===== src/rtl/serial_pkg.sv =====
// Shared types and sizing helpers for the serial test/config link (PISO transmitter side).
// SERIAL_PARITY_EN appends an even-parity bit after the data bits of every frame.
package serial_pkg;

  typedef enum logic {
    IDLE  = 1'b0,
    SHIFT = 1'b1
  } state_t;

  function automatic int cnt_width(input int n);
    return $clog2(n + 1);
  endfunction

  function automatic int frame_len(input int width);
`ifdef SERIAL_PARITY_EN
    return width + 1;
`else
    return width;
`endif
  endfunction

endpackage


===== src/rtl/bit_counter.sv =====
// Enable-gated up-counter with synchronous clear; tc flags the terminal value LAST.
// Holds at LAST instead of wrapping, so the frame index can never run past the last bit.
module bit_counter #(
  parameter int CNT_W = 4,
  parameter int LAST  = 9
) (
  input  logic clk,
  input  logic rst,
  input  logic clr,
  input  logic en,
  output logic tc
);

  logic [CNT_W-1:0] cnt_q;
  logic [CNT_W-1:0] cnt_d;

  assign tc = (cnt_q == CNT_W'(LAST));

  always_comb begin
    cnt_d = cnt_q;
    if (clr) begin
      cnt_d = '0;
    end else if (en && !tc) begin
      cnt_d = cnt_q + CNT_W'(1);
    end
  end

  always_ff @(posedge clk) begin
    if (rst) begin
      cnt_q <= '0;
    end else begin
      cnt_q <= cnt_d;
    end
  end

endmodule


===== src/rtl/piso_serializer.sv =====
// Parallel-in serial-out transmitter, LSB first, one bit per enabled cycle; first bit 1 cycle after load.
// Optional SERIAL_PARITY_EN: even parity of the word is sent as a trailing frame bit.
module piso_serializer
  import serial_pkg::*;
#(
  parameter int WIDTH = 10
) (
  input  logic             i_CLK,
  input  logic             i_RST,
  input  logic             i_VALID,
  input  logic [WIDTH-1:0] i_DATA,
  output logic             o_READY,
  input  logic             i_EN,
  output logic             o_SO,
  output logic             o_SO_VALID,
  output logic             o_DONE
);

  localparam int FRAME_LEN = frame_len(WIDTH);
  localparam int CNT_W     = cnt_width(WIDTH);

  state_t               state_q, state_d;
  logic [FRAME_LEN-1:0] shreg_q, shreg_d;
  logic                 done_q, done_d;
  logic                 cnt_clr;
  logic                 cnt_en;
  logic                 cnt_tc;

  bit_counter #(
    .CNT_W (CNT_W),
    .LAST  (FRAME_LEN - 1)
  ) u_bit_counter (
    .clk (i_CLK),
    .rst (i_RST),
    .clr (cnt_clr),
    .en  (cnt_en),
    .tc  (cnt_tc)
  );

  always_comb begin
    state_d = state_q;
    shreg_d = shreg_q;
    done_d  = 1'b0;
    cnt_clr = 1'b0;
    cnt_en  = 1'b0;
    case (state_q)
      IDLE: begin
        if (i_VALID) begin
`ifdef SERIAL_PARITY_EN
          shreg_d = {^i_DATA, i_DATA};
`else
          shreg_d = i_DATA;
`endif
          cnt_clr = 1'b1;
          state_d = SHIFT;
        end
      end
      SHIFT: begin
        // With i_EN low nothing moves, so the current bit stays on o_SO.
        if (i_EN) begin
          shreg_d = shreg_q >> 1;
          if (cnt_tc) begin
            cnt_clr = 1'b1;
            done_d  = 1'b1;
            state_d = IDLE;
          end else begin
            cnt_en = 1'b1;
          end
        end
      end
      default: state_d = IDLE;
    endcase
  end

  always_ff @(posedge i_CLK) begin
    if (i_RST) begin
      state_q <= IDLE;
      shreg_q <= '0;
      done_q  <= 1'b0;
    end else begin
      state_q <= state_d;
      shreg_q <= shreg_d;
      done_q  <= done_d;
    end
  end

  assign o_READY    = (state_q == IDLE);
  assign o_SO_VALID = (state_q == SHIFT);
  assign o_SO       = (state_q == SHIFT) & shreg_q[0];
  assign o_DONE     = done_q;

endmodule

===== config.mk =====
export PLATFORM = asap7
export DESIGN_NAME = piso_serializer
export DESIGN_NICKNAME = d
export VERILOG_FILES = /design/src/rtl/serial_pkg.sv /design/src/rtl/bit_counter.sv /design/src/rtl/piso_serializer.sv
export SDC_FILE = /design/constraint.sdc
export NUM_CORES = 1
export LEC_CHECK = 0
export BUFFER_PORTS_ARGS = -buffer_cell BUFx2_ASAP7_75t_R
export CAP_MARGIN = 20
export CORE_MARGIN = 1
export CORE_UTILIZATION = 53
export CORNER = TC
export CTS_BUF_LIST = BUFx16f_ASAP7_75t_R
export DETAILED_ROUTE_END_ITERATION = 6
export PLACE_DENSITY_LB_ADDON = 0.05
export SYNTH_ARGS = -nofsm -noshare
export SYNTH_HDL_FRONTEND = slang
export SYNTH_SLANG_ARGS = --single-unit

===== constraint.sdc =====
# times in ps, capacitances in fF
create_clock -name i_CLK -period 280 [get_ports i_CLK]
set_input_delay 84 -clock i_CLK [delete_from_list [all_inputs] [get_ports i_CLK]]
set_output_delay 84 -clock i_CLK [all_outputs]
set_load 1 [all_outputs]

==> impl_metrics.yaml, run 1 <==
floorplan:
  core_sq_um: 19.6
  start_util_pct: 57.1
  rows: 16
  die_area_sq_um: 43.5
  ios: 18
  dieHeight_um: 6.60
  dieWidth_um: 6.60
final_layout:
  n_antenna_cell: 0
  nNetsFinal: 120
  layout-drive-gt1-share_pct: 39.0
  stdcell_area_sq_um: 13.9
  syn_to_final_growth_pct: 24.5
  fillCellCount: 112
synthesis:
  syn-num-nets: 102
  postSynthCellCount: 88
  avgSynthCellArea_sq_um: 0.127
  ys_seq_elements: 16
  yosys_warnings: 1
  syn_area_sq_um: 11.2
  ys_types: 18
  synth_seq_area_share_pct: 41.7
critical_path:
  path_cells: "INVx2, BUFx2"
  worstPathArrival_ps: 179
  r2r_setup_slack_ps: 33
  endpoint_kind: "output pin"
  cpMaxStageDelayCell: "DFFHQNx1"
  cp_max_fo: 11
  cp_slowest_stage_delay_ps: 90
  path_class: "flip-flop to output pin"
  worstPathRequired_ps: 196
  crit_path_start_kind: "flip-flop"
route:
  routed.top_layer: "M5"
  antenna_left: 0
  wirelength_um: 165
  m4_length_um: 15
  vias: 757
  dr_wl_m3_um: 68
  drcViolationCount: 0
  dr.pass1.iters: 2
  post_drt_wl_per_cell_um: 1.20
  drt_iter0_markers: 3
  viasPerCell: 5.53
  m2_length_um: 74
clock_network:
  postCtsSetupBuffers: 0
  cts.sinks: 16
  clk_pin_slew_ps: 10
  cts_made_buffers: 3
  tritoncts: "done"
  cts-hold-fix-buffers: 0
  cts_htree_levels: 1
  cts_root_buf: "BUFx16f"
  clock_latency_ps: 36
  post_cts_resized: 0
  clock_path_buffers: 2
sta:
  hold_slack_ps: 78.0
  rsz0062_at_grt: "false"
  fmax_ghz: 3.81
  fin_crit_sh_pct: 93.9
  maxSlewViolCount: 0
  relSlewSlack_pct: 69.7
  setup_tns_ps: 0
  finClkSkew_ps: 1.40
  setup_viol: 0
  worstMarginPinSlew_ps: 96.9
  min_period_ps: 263
  finalHoldViolations: 0
grt:
  grt_max_degree: 20
  grt_pass1_vias: 728
  grt_overflow: 0
  grt_usage_pct: 5.34
  grt_pass1_wl_um: 288
power:
  ir_drop_v: 0.00618
  power_density_mw_per_mm2: 14800
  power_leakage_nw: 11.8
  totalPowerFinal_w: 0.000206
hold_path:
  min-delay-path-class: "input port to flip-flop"
placed_design:
  place_area_sq_um: 12.9
  port-buffer-count: 17
  hpwl_um: 127
  place_congestion: 0.478
run:
  maxCapViolations: 0
outcome:
  status: "complete, no violations"
## final timing paths
check / from / to / depth (start not counted)
worst max register to register: o_SO_VALID$_SDFF_PP0_ / shreg_q[9]$_SDFFE_PP0P_ / 4
worst max-delay path: o_SO_VALID$_SDFF_PP0_ / o_SO_VALID / 2
worst min-delay path: i_VALID / u_bit_counter.cnt_q[3]$_SDFFE_PP0P_ / 3
worst min register to register: u_bit_counter.cnt_q[2]$_SDFFE_PP0P_ / o_DONE$_SDFF_PP0_ / 2
## kinds of logic after synthesis
| kind of cell | after synthesis | share of synthesized area, % |
|---|---|---|
| compound gates | 25 | 22.9 |
| xor+xnor | 1 | 1.43 |
| buf+inv | 15 | 8.85 |
| flops | 16 | 41.7 |
| simple gates | 31 | 25.1 |
## synthesized netlist by cell type
library cell  number  area share, %
AND2x2             3            2.3
AND3x1             5            3.9
AND4x1             1           0.91
AO21x1            11            8.6
AO32x1             1            1.0
BUFx2              1           0.65
BUFx3              2            1.6
BUFx6f             2            2.6
DFFHQNx1          16             42
INVx1              9            3.5
INVx2              1           0.52
NAND2x1           10            7.8
NAND2x2            1            1.3
NOR2x1            10            7.8
OA211x2           11             11
OA21x2             2            1.8
OR5x1              1            1.0
XNOR2x2            1            1.4
## power breakdown
group | internal (W) | switching [W] | total (W)
Clock | 0.0000749 | 0.0000281 | 0.000103
Sequential | 0.0000743 | 0.00000448 | 0.0000788
Combinational | 0.0000133 | 0.0000108 | 0.0000241
## routing by layer
metal | vias to the layer above | track usage [%]
M7 | - | 0
M6 | 0 | 0
M5 | 0 | 2.23
M4 | 10 | 3.56
M3 | 32 | 8.98
M2 | 385 | 11.7
M1 | 330 | -
## through the flow
step | worst slack [ps] | utilization, % | std cells
after floorplan | 39.2 | - | 88
after global placement | 27.3 | 65.9 | 133
final | 17.2 | 71.1 | 137
after detailed placement | 25.2 | 65.9 | 133
after global routing | 8.40 | 71.1 | 137
after CTS | 16.2 | 71.1 | 137
## final cells by class
type                    count  area, sq um  share of cell area (%)
multi-input cells          57         5.54                    39.7
flip-flops and latches     16         4.67                    33.5
repair buffers             18         1.33                    9.52
clock buffers               3        0.962                    6.90
well taps                  32        0.933                    6.69
inverters                  10        0.452                    3.24
clock inverters             1       0.0583                   0.418
## cells in the final DEF (no fill, tap or decap), drive strengths merged
master / instances
OA211: 11
XNOR2: 1
NAND2: 11
AO21: 11
NOR2: 10
DFFHQN: 16
AND3: 5
AND4: 1
OA21: 2
AND2: 3
BUF: 21
OR5: 1
INV: 11
AO32: 1
## worst max-delay path, delay by kind of cell (launching register included)
family,cells,cell delay (ps)
buffers and inverters,2,52
flip-flops,1,90
## state kept, by name (all words and copies together), names as in the netlist
register,cells
o_SO_VALID,1
shreg_q,10
o_DONE,1
u_bit_counter.cnt_q,4
No activity file was read; power rests on OpenSTA's default activity.
==> run 2, diff against run 1 <==
==> constraint.sdc (replaced) <==
# times in ps, capacitances in fF
create_clock -name i_CLK -period 280 [get_ports i_CLK]
set_input_delay 28 -clock i_CLK [delete_from_list [all_inputs] [get_ports i_CLK]]
set_output_delay 28 -clock i_CLK [all_outputs]
set_load 1 [all_outputs]
==> run 2 against run 1 <==
  * Global-route usage rose by 0.14 points
  * Combinational power rose by 2%
  * Die area unchanged
  * Utilization did not move
  * Sequential power is essentially flat
  * Fmax up 9.6%
  * Non-clock buffer count stayed put
  * Cell area did not move
  * Clock-buffer cell count is the same
  * Via count is 0.92% higher
  * Critical endpoint is now o_SO
==> impl_metrics.yaml, run 2 (same netlist as run 1, synthesis figures left out) <==
outcome:
  status: "complete, no violations"
route:
  post_drt_wl_per_cell_um: 1.23
  viasPerCell: 5.58
  wirelength_um: 169
  vias: 764
  drt_iter0_markers: 16
  antenna_left: 0
  drcViolationCount: 0
  dr.pass1.iters: 2
critical_path:
  r2r_setup_slack_ps: 47
  path_delay_family: "flip-flops"
  path_class: "flip-flop to output pin"
  cp_max_fo: 17
  cpMaxStageDelayCell: "DFFHQNx1"
  critical_path_buf_inv_count: 2
  worstPathRequired_ps: 252
  path_cells: "BUFx3, NOR2x1, BUFx2"
  worstPathArrival_ps: 212
  endpoint_kind: "output pin"
  cp_slowest_stage_delay_ps: 80
  crit_path_start_kind: "flip-flop"
grt:
  grt_usage_pct: 5.47
  grt_overflow: 0
  grt_pass1_wl_um: 290
  grt_pass1_vias: 732
  grt_max_degree: 20
floorplan:
  ios: 18
  core_sq_um: 19.6
  dieHeight_um: 6.60
  die_area_sq_um: 43.5
  start_util_pct: 57.1
  dieWidth_um: 6.60
  rows: 16
sta:
  setup_viol: 0
  finClkSkew_ps: 1.32
  maxSlewViolCount: 0
  setup_tns_ps: 0
  worstMarginPinSlew_ps: 78.9
  rsz0062_at_grt: "false"
  min_period_ps: 240
  relSlewSlack_pct: 75.4
  fin_crit_sh_pct: 85.6
  finalHoldViolations: 0
  fmax_ghz: 4.17
hold_path:
  min-delay-path-class: "input port to flip-flop"
final_layout:
  layout-drive-gt1-share_pct: 39.0
  nNetsFinal: 120
  stdcell_area_sq_um: 13.9
  largestRegisters: "shreg_q: 10 flops, u_bit_counter.cnt_q: 4 flops"
  layout_common_cells: "BUFx2, DFFHQNx1, AO21x1, OA211x2"
  n_antenna_cell: 0
  syn_to_final_growth_pct: 24.5
  max_flop_register: "shreg_q"
  final_common_cell: "BUFx2"
  largest_reg_flops: 10
clock_network:
  cts_htree_levels: 1
  clock_latency_ps: 36
  tritoncts: "done"
  cts_made_buffers: 3
  cts-hold-fix-buffers: 0
  clock_path_buffers: 2
  postCtsSetupBuffers: 0
  cts_root_buf: "BUFx16f"
  clk_pin_slew_ps: 9
  cts.sinks: 16
  post_cts_resized: 0
run:
  maxCapViolations: 0
placed_design:
  hpwl_um: 125
  place_area_sq_um: 12.9
  port-buffer-count: 17
  place_congestion: 0.490
power:
  power_density_mw_per_mm2: 14800
  ir_drop_v: 0.00597
  power_leakage_nw: 11.8
==> run 2: worst paths after layout <==
| check | startpoint | depth (start not counted) | to |
|---|---|---|---|
| min | i_VALID | 3 | u_bit_counter.cnt_q[3]$_SDFFE_PP0P_ |
| max | o_SO_VALID$_SDFF_PP0_ | 3 | o_SO |
| max reg2reg | o_SO_VALID$_SDFF_PP0_ | 4 | shreg_q[9]$_SDFFE_PP0P_ |
| min reg2reg | u_bit_counter.cnt_q[2]$_SDFFE_PP0P_ | 2 | o_DONE$_SDFF_PP0_ |
==> run 2: layer usage <==
layer | global-route usage, % | routed length, um
M3 | 8.98 | 67
M5 | 3.85 | 12
M7 | 0 | 0
M6 | 0 | 0
M4 | 3.86 | 20
M2 | 10.8 | 68
==> run 2: through the flow <==
stage / hold slack, ps / utilization [%] / instances / total power [W] / setup WS [ps]
4_1_cts: 22.6 / 71.1 / 137 / 0.000207 / 43.5
3_5_place_dp: 61.0 / 65.9 / 133 / 0.000104 / 42.4
3_3_place_gp: 60.0 / 65.9 / 133 / 0.000104 / 46.4
2_1_floorplan: 37.7 / - / 88 / 0.000101 / 68.8
6_report: 22.5 / 71.1 / 137 / 0.000207 / 40.3
5_1_grt: 23.5 / 71.1 / 137 / 0.000211 / 32.0
==> run 2: worst min-delay path, cell delays in order <==
cell	delay [ps]
BUFx2	17
NAND2x2	9
AND4x1	16
==> run 2: where the power goes <==
part           total (W)  leakage (nW)  switching, W  internal, W
clock           0.000104          1.59     0.0000288    0.0000749
sequential     0.0000785          3.59    0.00000416    0.0000743
combinational  0.0000246          6.58     0.0000113    0.0000133
total           0.000207          11.8     0.0000442     0.000163
==> run 2: area by class of cell <==
cell class / instances / area [sq um]
fillers: 108 / 5.66
repair buffers: 18 / 1.33
clock buffers: 3 / 0.962
well taps: 32 / 0.933
multi-input cells: 57 / 5.54
clock inverters: 1 / 0.0583
inverters: 10 / 0.452
flip-flops and latches: 16 / 4.67
==> run 3, diff against run 2 <==
--- a/config.mk
+++ b/config.mk
@@ -6,13 +6,12 @@
 export NUM_CORES = 1
 export LEC_CHECK = 0
 export BUFFER_PORTS_ARGS = -buffer_cell BUFx2_ASAP7_75t_R
-export CAP_MARGIN = 20
 export CORE_MARGIN = 1
-export CORE_UTILIZATION = 53
+export CORE_UTILIZATION = 48
 export CORNER = TC
 export CTS_BUF_LIST = BUFx16f_ASAP7_75t_R
 export DETAILED_ROUTE_END_ITERATION = 6
-export PLACE_DENSITY_LB_ADDON = 0.05
+export PLACE_DENSITY = 0.86
 export SYNTH_ARGS = -nofsm -noshare
 export SYNTH_HDL_FRONTEND = slang
 export SYNTH_SLANG_ARGS = --single-unit
==> constraint.sdc (replaced) <==
# times in ps, capacitances in fF
create_clock -name i_CLK -period 212 [get_ports i_CLK]
set_input_delay 21.2 -clock i_CLK [delete_from_list [all_inputs] [get_ports i_CLK]]
set_output_delay 21.2 -clock i_CLK [all_outputs]
set_load 1 [all_outputs]
==> run 3 against run 2 <==
  * Flip-flop and latch count stayed put
  * Cell area grew 4.7%
  * Global-route usage increased by 0.42 points
  * Combinational power is 50% higher
  * Clock skew rose by 0.059 ps
  * Clock power increased by 27%
  * Register-to-register slack got worse by 43 ps
  * Sequential share of layout area is 1.4 points lower
  * Power up 32%
  * Largest cell class unchanged
==> impl_metrics.yaml, run 3 (same netlist as run 1, synthesis figures left out) <==
outcome:
  status: "complete, no violations"
floorplan:
  start_util_pct: 51.3
  die_area_sq_um: 46.6
  ios: 18
  core_sq_um: 21.8
  rows: 17
  dieWidth_um: 6.83
  dieHeight_um: 6.83
critical_path:
  worstPathArrival_ps: 238
  cpMaxStageDelayCell: "DFFHQNx2"
  endpoint_kind: "flip-flop"
  path_cells: "NAND2x2, OA21x2, BUFx6f, NAND2x1, OA211x2"
  path_delay_family: "flip-flops"
  crit_path_start_kind: "flip-flop"
  worstPathRequired_ps: 243
  cp_slowest_stage_delay_ps: 75
  critical_path_buf_inv_count: 1
  cp_max_fo: 9
  path_class: "flip-flop to flip-flop"
route:
  drcViolationCount: 0
  vias: 804
  antenna_left: 0
  m2_length_um: 68
  wirelength_um: 193
  routed.top_layer: "M5"
  drt_iter0_markers: 13
  m4_length_um: 18
  post_drt_wl_per_cell_um: 1.34
  viasPerCell: 5.58
  dr.pass1.iters: 2
  dr_wl_m3_um: 96
final_layout:
  syn_to_final_growth_pct: 30.3
  largestRegisters: "shreg_q: 10 flops, u_bit_counter.cnt_q: 4 flops"
  layout_common_cells: "BUFx2, DFFHQNx1, AO21x1, OA211x2"
  layout-drive-gt1-share_pct: 42.7
  fillCellCount: 111
  largest_reg_flops: 10
  n_antenna_cell: 0
  nNetsFinal: 126
  final_common_cell: "BUFx2"
  max_flop_register: "shreg_q"
clock_network:
  postCtsSetupBuffers: 0
  tritoncts: "done"
  clk_pin_slew_ps: 9
  clock_path_buffers: 2
  cts_root_buf: "BUFx16f"
  cts_htree_levels: 1
  cts-hold-fix-buffers: 0
  cts.sinks: 16
  cts_made_buffers: 3
  clock_latency_ps: 36
grt:
  grt_pass1_vias: 823
  grt_max_degree: 17
  grt_usage_pct: 5.90
  grt_overflow: 0
  grt_pass1_wl_um: 321
power:
  power_density_mw_per_mm2: 18700
  ir_drop_v: 0.00866
  comb_power_share_pct: 13.5
  intPower_w: 0.000217
  pwr-share-clk_pct: 48.5
  power_leakage_nw: 12.8
  p_seq_share_pct: 38.0
  net-switching-power_w: 0.0000563
  totalPowerFinal_w: 0.000273
  switching_share_pct: 20.6
sta:
  worstMarginPinSlew_ps: 79.6
  finalHoldViolations: 0
  maxSlewViolCount: 0
  finClkSkew_ps: 1.38
  rsz0062_at_grt: "false"
  fin_crit_sh_pct: 97.8
  fmax_ghz: 4.82
  setup_tns_ps: 0
  relSlewSlack_pct: 75.1
  min_period_ps: 207
  setup_viol: 0
placed_design:
  hpwl_um: 145
  place_congestion: 0.492
  port-buffer-count: 17
hold_path:
  min-delay-path-class: "input port to flip-flop"
run:
  maxCapViolations: 0
## run 3: worst paths after layout
check	slack, ps	start	depth (start not counted)	endpoint
worst max-delay path	5	o_SO_VALID$_SDFF_PP0_	5	shreg_q[8]$_SDFFE_PP0P_
worst min-delay path	17	i_VALID	3	u_bit_counter.cnt_q[3]$_SDFFE_PP0P_
worst max register to register	5	o_SO_VALID$_SDFF_PP0_	5	shreg_q[8]$_SDFFE_PP0P_
worst min register to register	80	u_bit_counter.cnt_q[2]$_SDFFE_PP0P_	2	o_DONE$_SDFF_PP0_
## run 3: layout make-up
type                            instances  area (sq um)  share of cell area, %
Clock buffer                            3         0.962                   6.59
Multi-Input combinational cell         57          5.54                   38.0
Sequential cell                        16          4.68                   32.1
Timing Repair Buffer                   24          1.97                   13.5
Inverter                               10         0.452                   3.10
Tap cell                               34         0.991                   6.79
## run 3: per-layer routing
metal  GRT usage (%)  up-vias
M1                 -      341
M2              11.2      406
M3              11.3       41
M4              3.81       16
M5              2.73        0
M6                 0        0
M7                 0        -
## run 3: tightest hold or removal path: cells and delay by family
family / cells / cell delay, ps
buf+inv: 1 / 17
simple gates: 2 / 26
## run 3: power by group through the flow
stage	Combinational (W)	Sequential (W)	Clock [W]
2_1_floorplan	0.0000286	0.000105	0
3_3_place_gp	0.0000363	0.000105	0
3_5_place_dp	0.0000368	0.000105	0
4_1_cts	0.0000370	0.000104	0.000133
5_1_grt	0.0000387	0.000104	0.000137
6_report	0.0000370	0.000104	0.000132
## run 3: what timing repair did
item / 4_1_cts / 5_1_grt
gates resized for setup: 0 / 1
setup endpoints to repair: 0 / 10
hold endpoints to repair: 0 / 0
## run 3: stage by stage
stage | hold WS [ps] | cells | setup WS, ps | utilization (%) | instance area, sq um
2_1_floorplan | 30.9 | 88 | 0.821 | - | 11.2
3_3_place_gp | 53.3 | 141 | 4.60 | 62.4 | 13.6
3_5_place_dp | 54.7 | 141 | 0.0309 | 62.4 | 13.6
4_1_cts | 16.6 | 144 | 2.01 | 66.8 | 14.6
5_1_grt | 18.0 | 144 | 0.0352 | 66.9 | 14.6
6_report | 17.0 | 144 | 4.56 | 66.9 | 14.6
